<file path="src/rtl/fetch_r32i.sv">
// rtl/fetch_r32i.sv - RV32I instruction fetch unit with in-order response buffer
//
// Purpose: accepts fetch addresses from the PC, issues word reads to instruction
// memory, buffers returned words in request order and presents {addr, instr} to
// decode over a valid/ready handshake. Flush discards buffered and in-flight work.
//
// Ports:
//   clock, nReset                    clock, async active-low reset
//   ProgAddr, AddrValid, AddrReady   fetch request from PC (AddrReady = accepted)
//   Flush                            branch taken, drop everything outstanding
//   MemReq, MemAddr, MemGnt          memory read request / grant
//   MemRValid, MemRData              in-order read response
//   InstrValid, InstrReady           handshake to decode
//   Instr, InstrAddr, MisalignErr    head entry contents
module fetch_r32i #(
  parameter int dataW = 32,
  parameter int DEPTH = 2
) (
  input  logic             clock,
  input  logic             nReset,
  input  logic [dataW-1:0] ProgAddr,
  input  logic             AddrValid,
  output logic             AddrReady,
  input  logic             Flush,
  output logic             MemReq,
  output logic [dataW-1:0] MemAddr,
  input  logic             MemGnt,
  input  logic             MemRValid,
  input  logic [dataW-1:0] MemRData,
  output logic             InstrValid,
  input  logic             InstrReady,
  output logic [dataW-1:0] Instr,
  output logic [dataW-1:0] InstrAddr,
  output logic             MisalignErr
);

  localparam int PW = $clog2(DEPTH);
  localparam int CW = $clog2(DEPTH) + 1;
  localparam logic [dataW-1:0] NOP = dataW'(32'h0000_0013);

  logic [dataW-1:0] addr_q [DEPTH];
  logic [dataW-1:0] data_q [DEPTH];
  logic [DEPTH-1:0] vld_q;
  logic [DEPTH-1:0] done_q;
  logic [DEPTH-1:0] err_q;
  logic [PW-1:0]    head_q;
  logic [PW-1:0]    tail_q;
  logic [CW-1:0]    drop_q;

  logic [CW-1:0]    count;
  logic [CW-1:0]    pend_cnt;
  logic [PW-1:0]    pend_idx;
  logic [PW-1:0]    idx;
  logic             have_pend;
  logic [CW:0]      used;
  logic             room;
  logic             aligned;
  logic             req_ok;
  logic             alloc;
  logic             pop;
  logic             resp_drop;
  logic             resp_fill;

  // Occupancy and the oldest entry still waiting on memory. Valid entries are
  // contiguous from head, so the first pending one found walking from head is
  // the one the next in-order response belongs to.
  always_comb begin
    count     = '0;
    pend_cnt  = '0;
    pend_idx  = head_q;
    idx       = head_q;
    have_pend = 1'b0;
    for (int i = 0; i < DEPTH; i++) begin
      if (vld_q[i]) count = count + CW'(1);
      if (vld_q[i] && !done_q[i]) pend_cnt = pend_cnt + CW'(1);
    end
    for (int i = 0; i < DEPTH; i++) begin
      idx = head_q + PW'(i);
      if (!have_pend && vld_q[idx] && !done_q[idx]) begin
        have_pend = 1'b1;
        pend_idx  = idx;
      end
    end
  end

  // Responses still owed for flushed entries hold their credit until they return.
  assign used    = {1'b0, count} + {1'b0, drop_q};
  assign room    = used < (CW+1)'(DEPTH);
  assign aligned = (ProgAddr[1:0] == 2'b00);
  assign req_ok  = nReset && AddrValid && room && !Flush;

  assign MemReq    = req_ok && aligned;
  assign MemAddr   = MemReq ? ProgAddr : '0;
  assign AddrReady = req_ok && (!aligned || MemGnt);

  assign InstrValid  = vld_q[head_q] && done_q[head_q];
  assign Instr       = data_q[head_q];
  assign InstrAddr   = addr_q[head_q];
  assign MisalignErr = InstrValid && err_q[head_q];

  assign alloc     = AddrReady;
  assign pop       = InstrValid && InstrReady && !Flush;
  assign resp_drop = MemRValid && (drop_q != '0);
  assign resp_fill = MemRValid && (drop_q == '0) && have_pend;

  always_ff @(posedge clock or negedge nReset) begin
    if (!nReset) begin
      vld_q  <= '0;
      done_q <= '0;
      err_q  <= '0;
      head_q <= '0;
      tail_q <= '0;
      drop_q <= '0;
      for (int i = 0; i < DEPTH; i++) begin
        addr_q[i] <= '0;
        data_q[i] <= '0;
      end
    end else if (Flush) begin
      // A response landing this cycle is charged against the pre-flush state:
      // either it retires an old drop or it fills an entry about to vanish.
      vld_q  <= '0;
      done_q <= '0;
      head_q <= '0;
      tail_q <= '0;
      drop_q <= drop_q + pend_cnt - CW'(resp_drop) - CW'(resp_fill);
    end else begin
      if (resp_drop) drop_q <= drop_q - CW'(1);
      if (resp_fill) begin
        data_q[pend_idx] <= MemRData;
        done_q[pend_idx] <= 1'b1;
      end
      if (alloc) begin
        vld_q[tail_q]  <= 1'b1;
        done_q[tail_q] <= !aligned;
        err_q[tail_q]  <= !aligned;
        addr_q[tail_q] <= ProgAddr;
        if (!aligned) data_q[tail_q] <= NOP;
        tail_q <= tail_q + PW'(1);
      end
      if (pop) begin
        vld_q[head_q] <= 1'b0;
        head_q        <= head_q + PW'(1);
      end
    end
  end

endmodule

</file>
<file path="config.mk">
export PLATFORM = ihp-sg13g2
export DESIGN_NAME = fetch_r32i
export DESIGN_NICKNAME = d
export VERILOG_FILES = /design/src/rtl/fetch_r32i.sv
export SDC_FILE = /design/constraint.sdc
export NUM_CORES = 1
export LEC_CHECK = 0
export BUFFER_PORTS_ARGS = -buffer_cell sg13g2_buf_2
export CORE_AREA = 20 20 166 169
export CTS_BUF_LIST = sg13g2_buf_16
export DETAILED_ROUTE_END_ITERATION = 7
export DIE_AREA = 0 0 186 189
export GPL_ROUTABILITY_DRIVEN = 0
export PLACE_DENSITY = 0.95
export SLEW_MARGIN = 15
export SYNTH_ARGS = -nofsm -noshare
export SYNTH_HDL_FRONTEND = slang
export SYNTH_SLANG_ARGS = --single-unit
</file>
<file path="constraint.sdc">
create_clock -name clock -period 1.8 [get_ports clock]
set_input_delay 0 -clock clock [delete_from_list [all_inputs] [get_ports clock]]
set_output_delay 0 -clock clock [all_outputs]
set_load 0.02 [all_outputs]
</file>
==> impl_metrics.py, run 1 <==
metrics = {
    "global_route": {
        "grt.busiest_layer": "Metal2",
        "antenna_found_initial": 0,
        "use_metal2_pct": 33.5,
        "grt.overflow.total": 0,
        "grt.total_usage_pct": 12.6,
        "grt_use_metal4_pct": 0.690,
        "grt_pass1_vias": 6249,
        "use_metal3_pct": 17.8,
        "grt_max_degree": 17,
        "grt_pass1_wl_mm": 49.8,
    },
    "clocking": {
        "clkLatencyLatePin_ns": 0.29,
        "cts-buffers-inserted": 49,
        "clk_pin_slew_ns": 0.02,
        "htreeDepth": 5,
        "clockBufferDepth": 3,
        "root_buffer": "buf_16",
        "cts_sinks": 138,
        "cts_tree": "done",
    },
    "synthesis": {
        "synth_top_cell_area_share_pct": 54.8,
        "synth_cell_types": 33,
        "synth-main-ff-cell": "dfrbpq_1",
        "ys_seq_area_share_pct": 54.8,
        "synth_cells": 586,
        "synth-seq-cells": 138,
        "synthesis.area_mm2": 0.0123,
        "yosysWarnings": 1,
        "avgSynthCellArea_um2": 21.1,
        "yosysTopAreaCell": "dfrbpq_1",
        "synth_area_leaders": "dfrbpq_1 55%, mux2_1 19%, o21ai_1 5.8%",
    },
    "critical_path": {
        "cp-start-kind": "register",
        "rrSetupSlack_ns": 0.16,
        "critical_path.max_fanout": 8,
        "worst_setup_path_end_kind": "primary output",
        "critPathKind": "reg -> out",
        "crit_required_ns": 1.80,
        "crit_arrival_ns": 1.76,
    },
    "hold_path": {
        "hold_class": "in -> reg",
    },
    "drt": {
        "ant_nets": 0,
        "dr.pass1.iters": 6,
        "route.metal3.wl_mm": 14.0,
        "vias": 6110,
        "wl_per_cell_um": 37.2,
        "drt_wl_total_mm": 34.0,
        "dr_wl_metal4_mm": 1.93,
        "drt_iter0_markers": 467,
        "drc_errors": 0,
        "routed_via_density": 6.68,
        "metal2Wirelength_mm": 18.0,
    },
    "die": {
        "die_h_um": 189,
        "dieWidth_um": 186,
        "die_area_mm2": 0.0352,
        "start_util_pct": 59.0,
        "design.portCount": 171,
        "num_tap_cells": 0,
        "coreArea_mm2": 0.0209,
        "rows": 38,
    },
    "sta": {
        "worst_pin_slew_ns": 0.395,
        "min_period_ns": 1.76,
        "hold_viol_final": 0,
        "period_share_pct": 97.7,
        "setup-violations-final": 0,
        "drv_slew": 0,
        "drv_fanout": 1,
        "clock_skew_ns": 0.0228,
        "clock.fmax_mhz": 569,
        "relSlewSlack_pct": 84.2,
        "fin_ws_ns": 0.0413,
    },
    "power_and_ir_drop": {
        "power_switching_uw": 2280,
        "p_leak_uw": 0.435,
        "seqPwrFrac_pct": 42.9,
        "p_comb_share_pct": 10.8,
        "power_uw": 11700,
        "powerDensity_mw_per_mm2": 680,
        "switching_share_pct": 19.5,
        "ir_worst_vdd_mv": 12.0,
        "p_clk_share_pct": 46.3,
        "p_int_uw": 9380,
    },
    "place": {
        "dp_worst_setup_slack_ns": 0.265,
        "placed_cell_area_mm2": 0.0137,
        "hpwl_mm": 20.3,
        "place_inst": 782,
        "numPortBuffers": 168,
    },
    "layout": {
        "postLayoutCellArea_mm2": 0.0171,
        "multiInputGateArea_mm2": 0.00483,
        "area_growth_pct": 38.9,
        "fillers": 628,
        "fin_util_pct": 82.0,
        "drive_above_1_share_pct": 25.3,
        "nets": 977,
        "final_common_cell": "buf_2",
        "final_cell_mix": "173 x buf_2, 138 x dfrbpq_1, 132 x mux2_1, 79 x o21ai_1, 75 x buf_1",
        "antenna_cells": 0,
        "regArea_mm2": 0.00676,
        "instances_no_fill": 914,
    },
    "run": {
        "maxCapViolCount": 0,
    },
    "status": {
        "status": "complete, but fails checks",
        "violations": "max-fanout violations",
    },
}
-- critical path, stage by stage, from the launching register on --
cell	delay, ns
dfrbpq_1	0.24
o21ai_1	0.18
nand4_1	0.25
buf_1	0.14
nor2_2	0.13
buf_1	0.15
buf_2	0.16
and2_1	0.13
buf_2	0.11
-- cells in the mapped netlist (2+ instances only) --
cell type / instances
a21o_1: 30
a21oi_1: 7
a21oi_2: 2
a22oi_1: 3
and2_1: 35
and3_1: 3
buf_1: 19
buf_16: 3
buf_2: 6
buf_4: 10
buf_8: 10
dfrbpq_1: 138
inv_1: 5
mux2_1: 132
nand2_1: 34
nand2b_1: 4
nand3_1: 2
nand3b_1: 2
nand4_1: 4
nor2_1: 35
nor2_2: 2
nor2b_1: 6
o21ai_1: 79
or2_1: 6
-- path summary, 6_finish.rpt --
| path | from | endpoint | cells past startpoint |
|---|---|---|---|
| min in group asynchronous | nReset | data_q[4] | 2 |
| max in group asynchronous | nReset | data_q[26] | 6 |
| worst min register to register | data_q[15] | data_q[15] | 2 |
| worst min-delay path | Flush | vld_q[0] | 4 |
| worst max register to register | vld_q[1] | addr_q[28] | 6 |
| worst max-delay path | vld_q[1] | MemAddr[12] | 8 |
-- metal layers --
metal | vias to the layer above | part of all wire [%]
Metal1 | 2795 | -
Metal5 | - | 0.097
Metal2 | 3025 | 53
Metal3 | 286 | 41
Metal4 | 4 | 5.7
-- power groups by stage --
stage | combinational, µW | clock, µW | sequential [µW]
after CTS | 1220 | 5350 | 4990
after detailed placement | 1090 | 0 | 4990
after floorplan | 688 | 0 | 4920
after global routing | 1330 | 5540 | 5030
final | 1250 | 5400 | 5000
after global placement | 1060 | 0 | 4960
-- state kept, by name, summed over array words and instances, names as in the netlist --
| register | count |
|---|---|
| head_q | 1 |
| addr_q | 64 |
| vld_q | 2 |
| done_q | 2 |
| data_q | 64 |
| err_q | 2 |
| drop_q | 2 |
| tail_q | 1 |
-- through the flow --
step / hold WS (ns) / setup TNS (ns)
6_report: 0.0441 / 0
5_1_grt: 0.0397 / -0.373
4_1_cts: 0.0330 / 0
3_5_place_dp: 0.202 / 0
3_3_place_gp: 0.196 / 0
2_1_floorplan: 0.0955 / 0
-- repair_timing --
action,4_1_cts,5_1_grt
hold endpoints to repair,132,0
resized for setup,0,2
setup buffers,0,6
hold buffers,67,0
setup endpoints to repair,0,25
-- area by class of cell --
| class | instances | share of cell area [%] |
|---|---|---|
| Timing Repair Buffer | 316 | 18.8 |
| Clock buffer | 49 | 13.0 |
| Sequential cell | 138 | 39.5 |
| Clock inverter | 10 | 0.318 |
| Multi-Input combinational cell | 394 | 28.2 |
| Tie cell | 2 | 0.0847 |
| Inverter | 5 | 0.159 |
-- kinds of logic after synthesis --
family,after synthesis,share of synthesized area (%)
AOI/OAI and AO/OA,121,9.91
muxes,132,19.4
DFF,138,54.8
and+or+nand+nor,140,9.72
other,1,0.0588
buffers and inverters,53,5.97
xor gates and xnor gates,1,0.118
No activity file was read; power rests on OpenSTA's default activity.
==> run 2: changes to the inputs <==
Settings changed: ABC_AREA set to 1, CORE_AREA 20 20 166 169 to 20 20 174 177, DIE_AREA 0 0 186 189 to 0 0 194 197.
==> run 2 against run 1 <==
Effect of this change:
- via count is 36% higher
- maximum frequency is 5.9% higher
- largest power group unchanged
- total power is 6.3% higher
- count of clock-buffer cells in the layout stayed put
- register-to-register slack worse by 0.02 ns
- synthesized area is 14% higher
- the run still ends with max-fanout violations unresolved
- setup slack better by 0.098 ns
- worst hold slack worse by 0.031 ns
- critical path depth is 3 higher
- global-route usage is 0.34 points higher
==> impl_metrics.py, run 2 <==
metrics = {
    "status": {
        "status": "complete, but fails checks",
        "violations": "max-fanout violations",
    },
    "sta": {
        "tns_ns": 0,
        "period_share_pct": 92.3,
        "rsz0062_at_grt": "false",
        "drv_slew": 0,
        "setup-violations-final": 0,
        "worst_pin_slew_ns": 0.262,
        "relSlewSlack_pct": 89.6,
        "drv_fanout": 1,
        "hold_viol_final": 0,
        "clock.fmax_mhz": 602,
        "clock_skew_ns": 0.00813,
        "holdWs_ns": 0.0134,
        "min_period_ns": 1.66,
    },
    "global_route": {
        "grt_pass1_vias": 7855,
        "grt_use_metal4_pct": 0.609,
        "use_metal3_pct": 19.4,
        "grt.total_usage_pct": 12.9,
        "grt_pass1_wl_mm": 56.9,
        "grt_max_degree": 17,
        "use_metal2_pct": 33.1,
        "antenna_found_initial": 0,
        "grt.busiest_layer": "Metal2",
        "grt.overflow.total": 0,
    },
    "drt": {
        "drc_errors": 0,
        "routed_via_density": 6.45,
        "drt_wl_total_mm": 37.5,
        "drt_iter0_markers": 808,
        "dr.pass1.iters": 5,
        "ant_nets": 0,
        "wl_per_cell_um": 29.0,
        "vias": 8332,
    },
    "synthesis": {
        "yosysWarnings": 1,
        "synth_top_cell_area_share_pct": 47.9,
        "synth-seq-cells": 138,
        "synth-main-ff-cell": "dfrbpq_1",
        "synthTopCellsByCount": "247 x nand2_1, 138 x dfrbpq_1, 107 x inv_1",
        "synthesis.area_mm2": 0.0141,
        "ys_seq_area_share_pct": 47.9,
        "yosysTopAreaCell": "dfrbpq_1",
        "yosys.cell_count.top_type": "nand2_1",
        "synth_cells": 977,
        "avgSynthCellArea_um2": 14.4,
        "synth_area_leaders": "dfrbpq_1 48%, nand2_1 13%, nand4_1 4.7%",
        "synth_cell_types": 28,
    },
    "place": {
        "hpwl_mm": 23.9,
        "numPortBuffers": 168,
    },
    "layout": {
        "largest_registers": "addr_q: 64 flops, data_q: 64 flops",
        "final_cell_mix": "247 x nand2_1, 178 x buf_2, 138 x dfrbpq_1, 117 x inv_1, 108 x buf_1",
        "antenna_cells": 0,
        "final_common_cell": "nand2_1",
        "drive_above_1_share_pct": 19.9,
        "fin_util_pct": 80.1,
        "nets": 1354,
        "area_growth_pct": 31.9,
    },
    "critical_path": {
        "crit_required_ns": 1.96,
        "cp-start-kind": "register",
        "critPathKind": "reg -> reg",
        "worst_setup_path_end_kind": "register",
        "critical_path.max_fanout": 8,
        "crit_arrival_ns": 1.82,
    },
    "power_and_ir_drop": {
        "p_leak_uw": 0.477,
        "powerDensity_mw_per_mm2": 666,
        "power_uw": 12400,
        "ir_worst_vdd_mv": 11.3,
    },
    "hold_path": {
        "hold_class": "in -> reg",
    },
    "die": {
        "die_area_mm2": 0.0382,
        "rows": 40,
        "num_tap_cells": 0,
        "coreArea_mm2": 0.0232,
        "die_h_um": 197,
        "design.portCount": 171,
        "dieWidth_um": 194,
        "start_util_pct": 60.7,
    },
    "clocking": {
        "cts_tree": "done",
        "cts-buffers-inserted": 49,
        "cts_setup_buffers": 0,
        "htreeDepth": 5,
        "cts_sinks": 138,
        "clk_pin_slew_ns": 0.02,
        "clockBufferDepth": 3,
        "clkLatencyLatePin_ns": 0.29,
        "root_buffer": "buf_16",
    },
    "run": {
        "maxCapViolCount": 0,
    },
}
==> run 2: changes by cell type in the layout (fill, tap and decap cells not counted), sizes merged, moves of 57 or more <==
cell and change:
mux2 -97, nand2 +222, nand4 +57, inv +109
nand3 +68
==> run 2: logic make-up after synthesis <==
group	count (synthesis)	synth area share, %
AO/OA/AOI/OAI	112	7.33
XOR/XNOR	1	0.103
buffers and inverters	188	10.6
flip-flops	138	47.9
multiplexers	35	4.50
other	1	0.0514
AND/OR/NAND/NOR	502	29.4
==> run 2: path summary, 6_finish.rpt <==
path	start	to	slack, ns	cells after the start
worst max-delay path	vld_q[0]	data_q[42]	0.14	11
worst min-delay path	InstrReady	head_q	0.01	4
worst max register to register	vld_q[0]	data_q[42]	0.14	11
worst min register to register	data_q[49]	data_q[49]	0.29	2
max in group asynchronous	nReset	addr_q[44]	0.34	6
min in group asynchronous	nReset	addr_q[2]	0.35	2
==> run 2: power breakdown <==
part | internal (µW) | switching [µW] | total (µW)
Clock | 3950 | 1430 | 5380
Combinational | 690 | 981 | 1670
Sequential | 5070 | 273 | 5340
Total | 9710 | 2680 | 12400
==> run 2: per-layer routing <==
| metal | wire (µm) | vias up | part of all wire (%) |
|---|---|---|---|
| Metal5 | 49 | - | 0.13 |
| Metal1 | - | 3880 | - |
| Metal2 | 18200 | 3931 | 49 |
| Metal4 | 3050 | 11 | 8.1 |
| Metal3 | 16200 | 510 | 43 |
==> run 2: timing repair <==
| item | in CTS | in global routing |
|---|---|---|
| hold buffers | 41 | 0 |
| pin swaps | 0 | 0 |
| hold endpoints to repair | 78 | 0 |
| resized for setup | 1 | 4 |
| endpoints found under the setup margin | 8 | 12 |
==> run 2: area by class of cell <==
class | instances | area, µm²
timing repair buffer | 328 | 3080
multi-input combinational | 650 | 5840
clock inverter | 10 | 54.4
sequential | 138 | 6760
fill | 819 | 4610
tie | 2 | 14.5
clock buffer | 49 | 2220
inverter | 114 | 640
==> run 2: metrics by stage <==
step	std cells	setup WS (ns)	instance area, µm²
floorplan	978	0.657	14100
global placement	1191	0.333	15700
detailed placement	1191	0.283	15700
CTS	1291	0.0181	18600
global route	1291	0.0462	18600
finish	1291	0.139	18600
==> run 2: critical path, stage by stage (launching register included) <==
cell and delay (ns):
dfrbpq_1 0.20, inv_1 0.07, o21ai_1 0.15, nand2_2 0.11
nand2_2 0.08, nand2_2 0.15, nand3_1 0.08, buf_1 0.20
buf_1 0.22, nand2_1 0.13, nand3_1 0.07, nand2_1 0.07
==> run 3: changes to the inputs <==
Settings changed: CORE_AREA 20 20 174 177 to 20 20 222 225, DIE_AREA 0 0 194 197 to 0 0 242 245, PLACE_DENSITY 0.95 to 0.66.
==> run 3 against run 2 <==
Effect of this change:
- the flow still finishes with violations (max-fanout violations)
- flip-flop and latch count stayed put
- global-route usage is 5.6 points lower
- cell count hardly changed
- sequential share of layout area hardly changed
- setup slack better by 0.046 ns
- critical path depth is 3 lower
- total power is 1.7% lower
- via count is 11% lower
- clock power is 1% lower
- wire length is 12% lower
- critical endpoint is now Instr[16]
- highest routed layer is now Metal4
==> impl_metrics.py, run 3 (synthesis gave the netlist of run 2 again) <==
metrics = {
    "drt": {
        "routed_via_density": 5.72,
        "dr.pass1.iters": 4,
        "vias": 7389,
        "wl_per_cell_um": 25.6,
        "ant_nets": 0,
        "drt_wl_total_mm": 33.0,
        "drt_iter0_markers": 311,
        "drc_errors": 0,
    },
    "sta": {
        "setup-violations-final": 0,
        "worst_pin_slew_ns": 0.303,
        "drv_slew": 0,
        "drv_fanout": 1,
        "relSlewSlack_pct": 87.9,
        "min_period_ns": 1.61,
        "tns_ns": 0,
        "hold_viol_final": 0,
        "clock_skew_ns": 0.00283,
        "clock.fmax_mhz": 619,
        "fin_ws_ns": 0.185,
        "period_share_pct": 89.7,
        "rsz0062_at_grt": "false",
    },
    "layout": {
        "area_growth_pct": 31.9,
        "nets": 1355,
        "largest_registers": "addr_q: 64 flops, data_q: 64 flops",
        "drive_above_1_share_pct": 19.8,
        "final_cell_mix": "247 x nand2_1, 174 x buf_2, 138 x dfrbpq_1, 116 x inv_1, 115 x buf_1",
        "final_common_cell": "nand2_1",
        "antenna_cells": 0,
        "postLayoutCellArea_mm2": 0.0186,
    },
    "status": {
        "status": "complete, but fails checks",
        "violations": "max-fanout violations",
    },
    "power_and_ir_drop": {
        "ir_worst_vdd_mv": 8.70,
        "p_leak_uw": 1.50,
        "powerDensity_mw_per_mm2": 655,
    },
    "critical_path": {
        "crit_required_ns": 1.80,
        "critPathKind": "reg -> out",
        "critPathSlowestCell": "dfrbpq_1",
        "crit_chain": "buf_2 -> buf_1 -> buf_2 -> buf_1 -> buf_1 -> nand2_1 -> o21ai_1 -> buf_2",
        "critical_path.max_fanout": 8,
        "crit_arrival_ns": 1.61,
        "slowest_delay_ns": 0.25,
        "cp-start-kind": "register",
        "worst_setup_path_end_kind": "primary output",
    },
    "die": {
        "coreArea_mm2": 0.0404,
        "die_h_um": 245,
        "rows": 53,
        "num_tap_cells": 0,
        "design.portCount": 171,
        "dieWidth_um": 242,
        "start_util_pct": 34.9,
        "die_area_mm2": 0.0593,
    },
    "global_route": {
        "grt.total_usage_pct": 7.36,
        "grt.busiest_layer": "Metal2",
        "grt.overflow.total": 0,
        "grt_pass1_vias": 7867,
        "antenna_found_initial": 0,
        "grt_max_degree": 17,
        "grt_pass1_wl_mm": 51.8,
        "grt_use_metal4_pct": 0.195,
        "use_metal3_pct": 12.4,
        "use_metal2_pct": 17.3,
    },
    "clocking": {
        "clkLatencyLatePin_ns": 0.28,
        "cts_tree": "done",
        "clockBufferDepth": 3,
        "cts_sinks": 138,
        "cts-buffers-inserted": 49,
        "htreeDepth": 5,
        "root_buffer": "buf_16",
        "clk_pin_slew_ns": 0.02,
        "cts_setup_buffers": 0,
    },
    "place": {
        "hpwl_mm": 25.0,
        "numPortBuffers": 168,
        "dp_worst_setup_slack_ns": 0.292,
        "placed_cell_area_mm2": 0.0157,
    },
    "hold_path": {
        "hold_class": "in -> reg",
    },
    "run": {
        "maxCapViolCount": 0,
    },
}
run 3: routing by layer:
layer | wire length [µm] | share of wire (%)
Metal2 | 16900 | 51
Metal4 | 572 | 1.7
Metal5 | 0 | 0
Metal3 | 15500 | 47
run 3: layout make-up:
cell class | instances | area (µm²)
Timing Repair Buffer | 329 | 3070
Clock buffer | 49 | 2220
Inverter | 114 | 642
Sequential cell | 138 | 6760
Tie cell | 2 | 14.5
Multi-Input combinational cell | 650 | 5840
Fill cell | 2392 | 21800
Clock inverter | 10 | 54.4
run 3: per-stage QoR:
stage	utilization [%]	total power, µW	hold WS (ns)	cells
2_1_floorplan	-	6200	0.0970	978
3_3_place_gp	38.9	6820	0.192	1196
3_5_place_dp	38.9	6850	0.195	1196
4_1_cts	46.0	12200	0.00704	1292
5_1_grt	46.1	12600	0.0192	1292
6_report	46.1	12200	0.0256	1292
run 3: power by group:
group          switching (µW)  internal (µW)  total [µW]
logic                     891            687        1580
registers                 225           5070        5290
clock network            1360           3950        5310
run 3: path summary, 6_finish.rpt:
path	from	endpoint	slack (ns)	cells after the start
worst max-delay path	head_q	Instr[16]	0.19	8
worst min-delay path	MemRData[22]	data_q[22]	0.03	5
worst max register to register	vld_q[1]	data_q[16]	0.22	10
worst min register to register	addr_q[38]	addr_q[38]	0.29	2
max in group asynchronous	nReset	addr_q[11]	0.86	5
min in group asynchronous	nReset	addr_q[30]	0.14	2
run 3: critical path, delay by kind of cell, from the launching register on:
kind / cells / cell delay (ns)
buffers and inverters: 6 / 0.96
flip-flops: 1 / 0.25
AND/OR/NAND/NOR: 1 / 0.08
AO/OA/AOI/OAI: 1 / 0.05
run 3: repair_timing:
action                                 in CTS  in global routing
endpoints found under the hold margin      74                  0
hold buffers                               37                  0
setup endpoints to repair                   0                  9
gates resized for setup                     0                  3
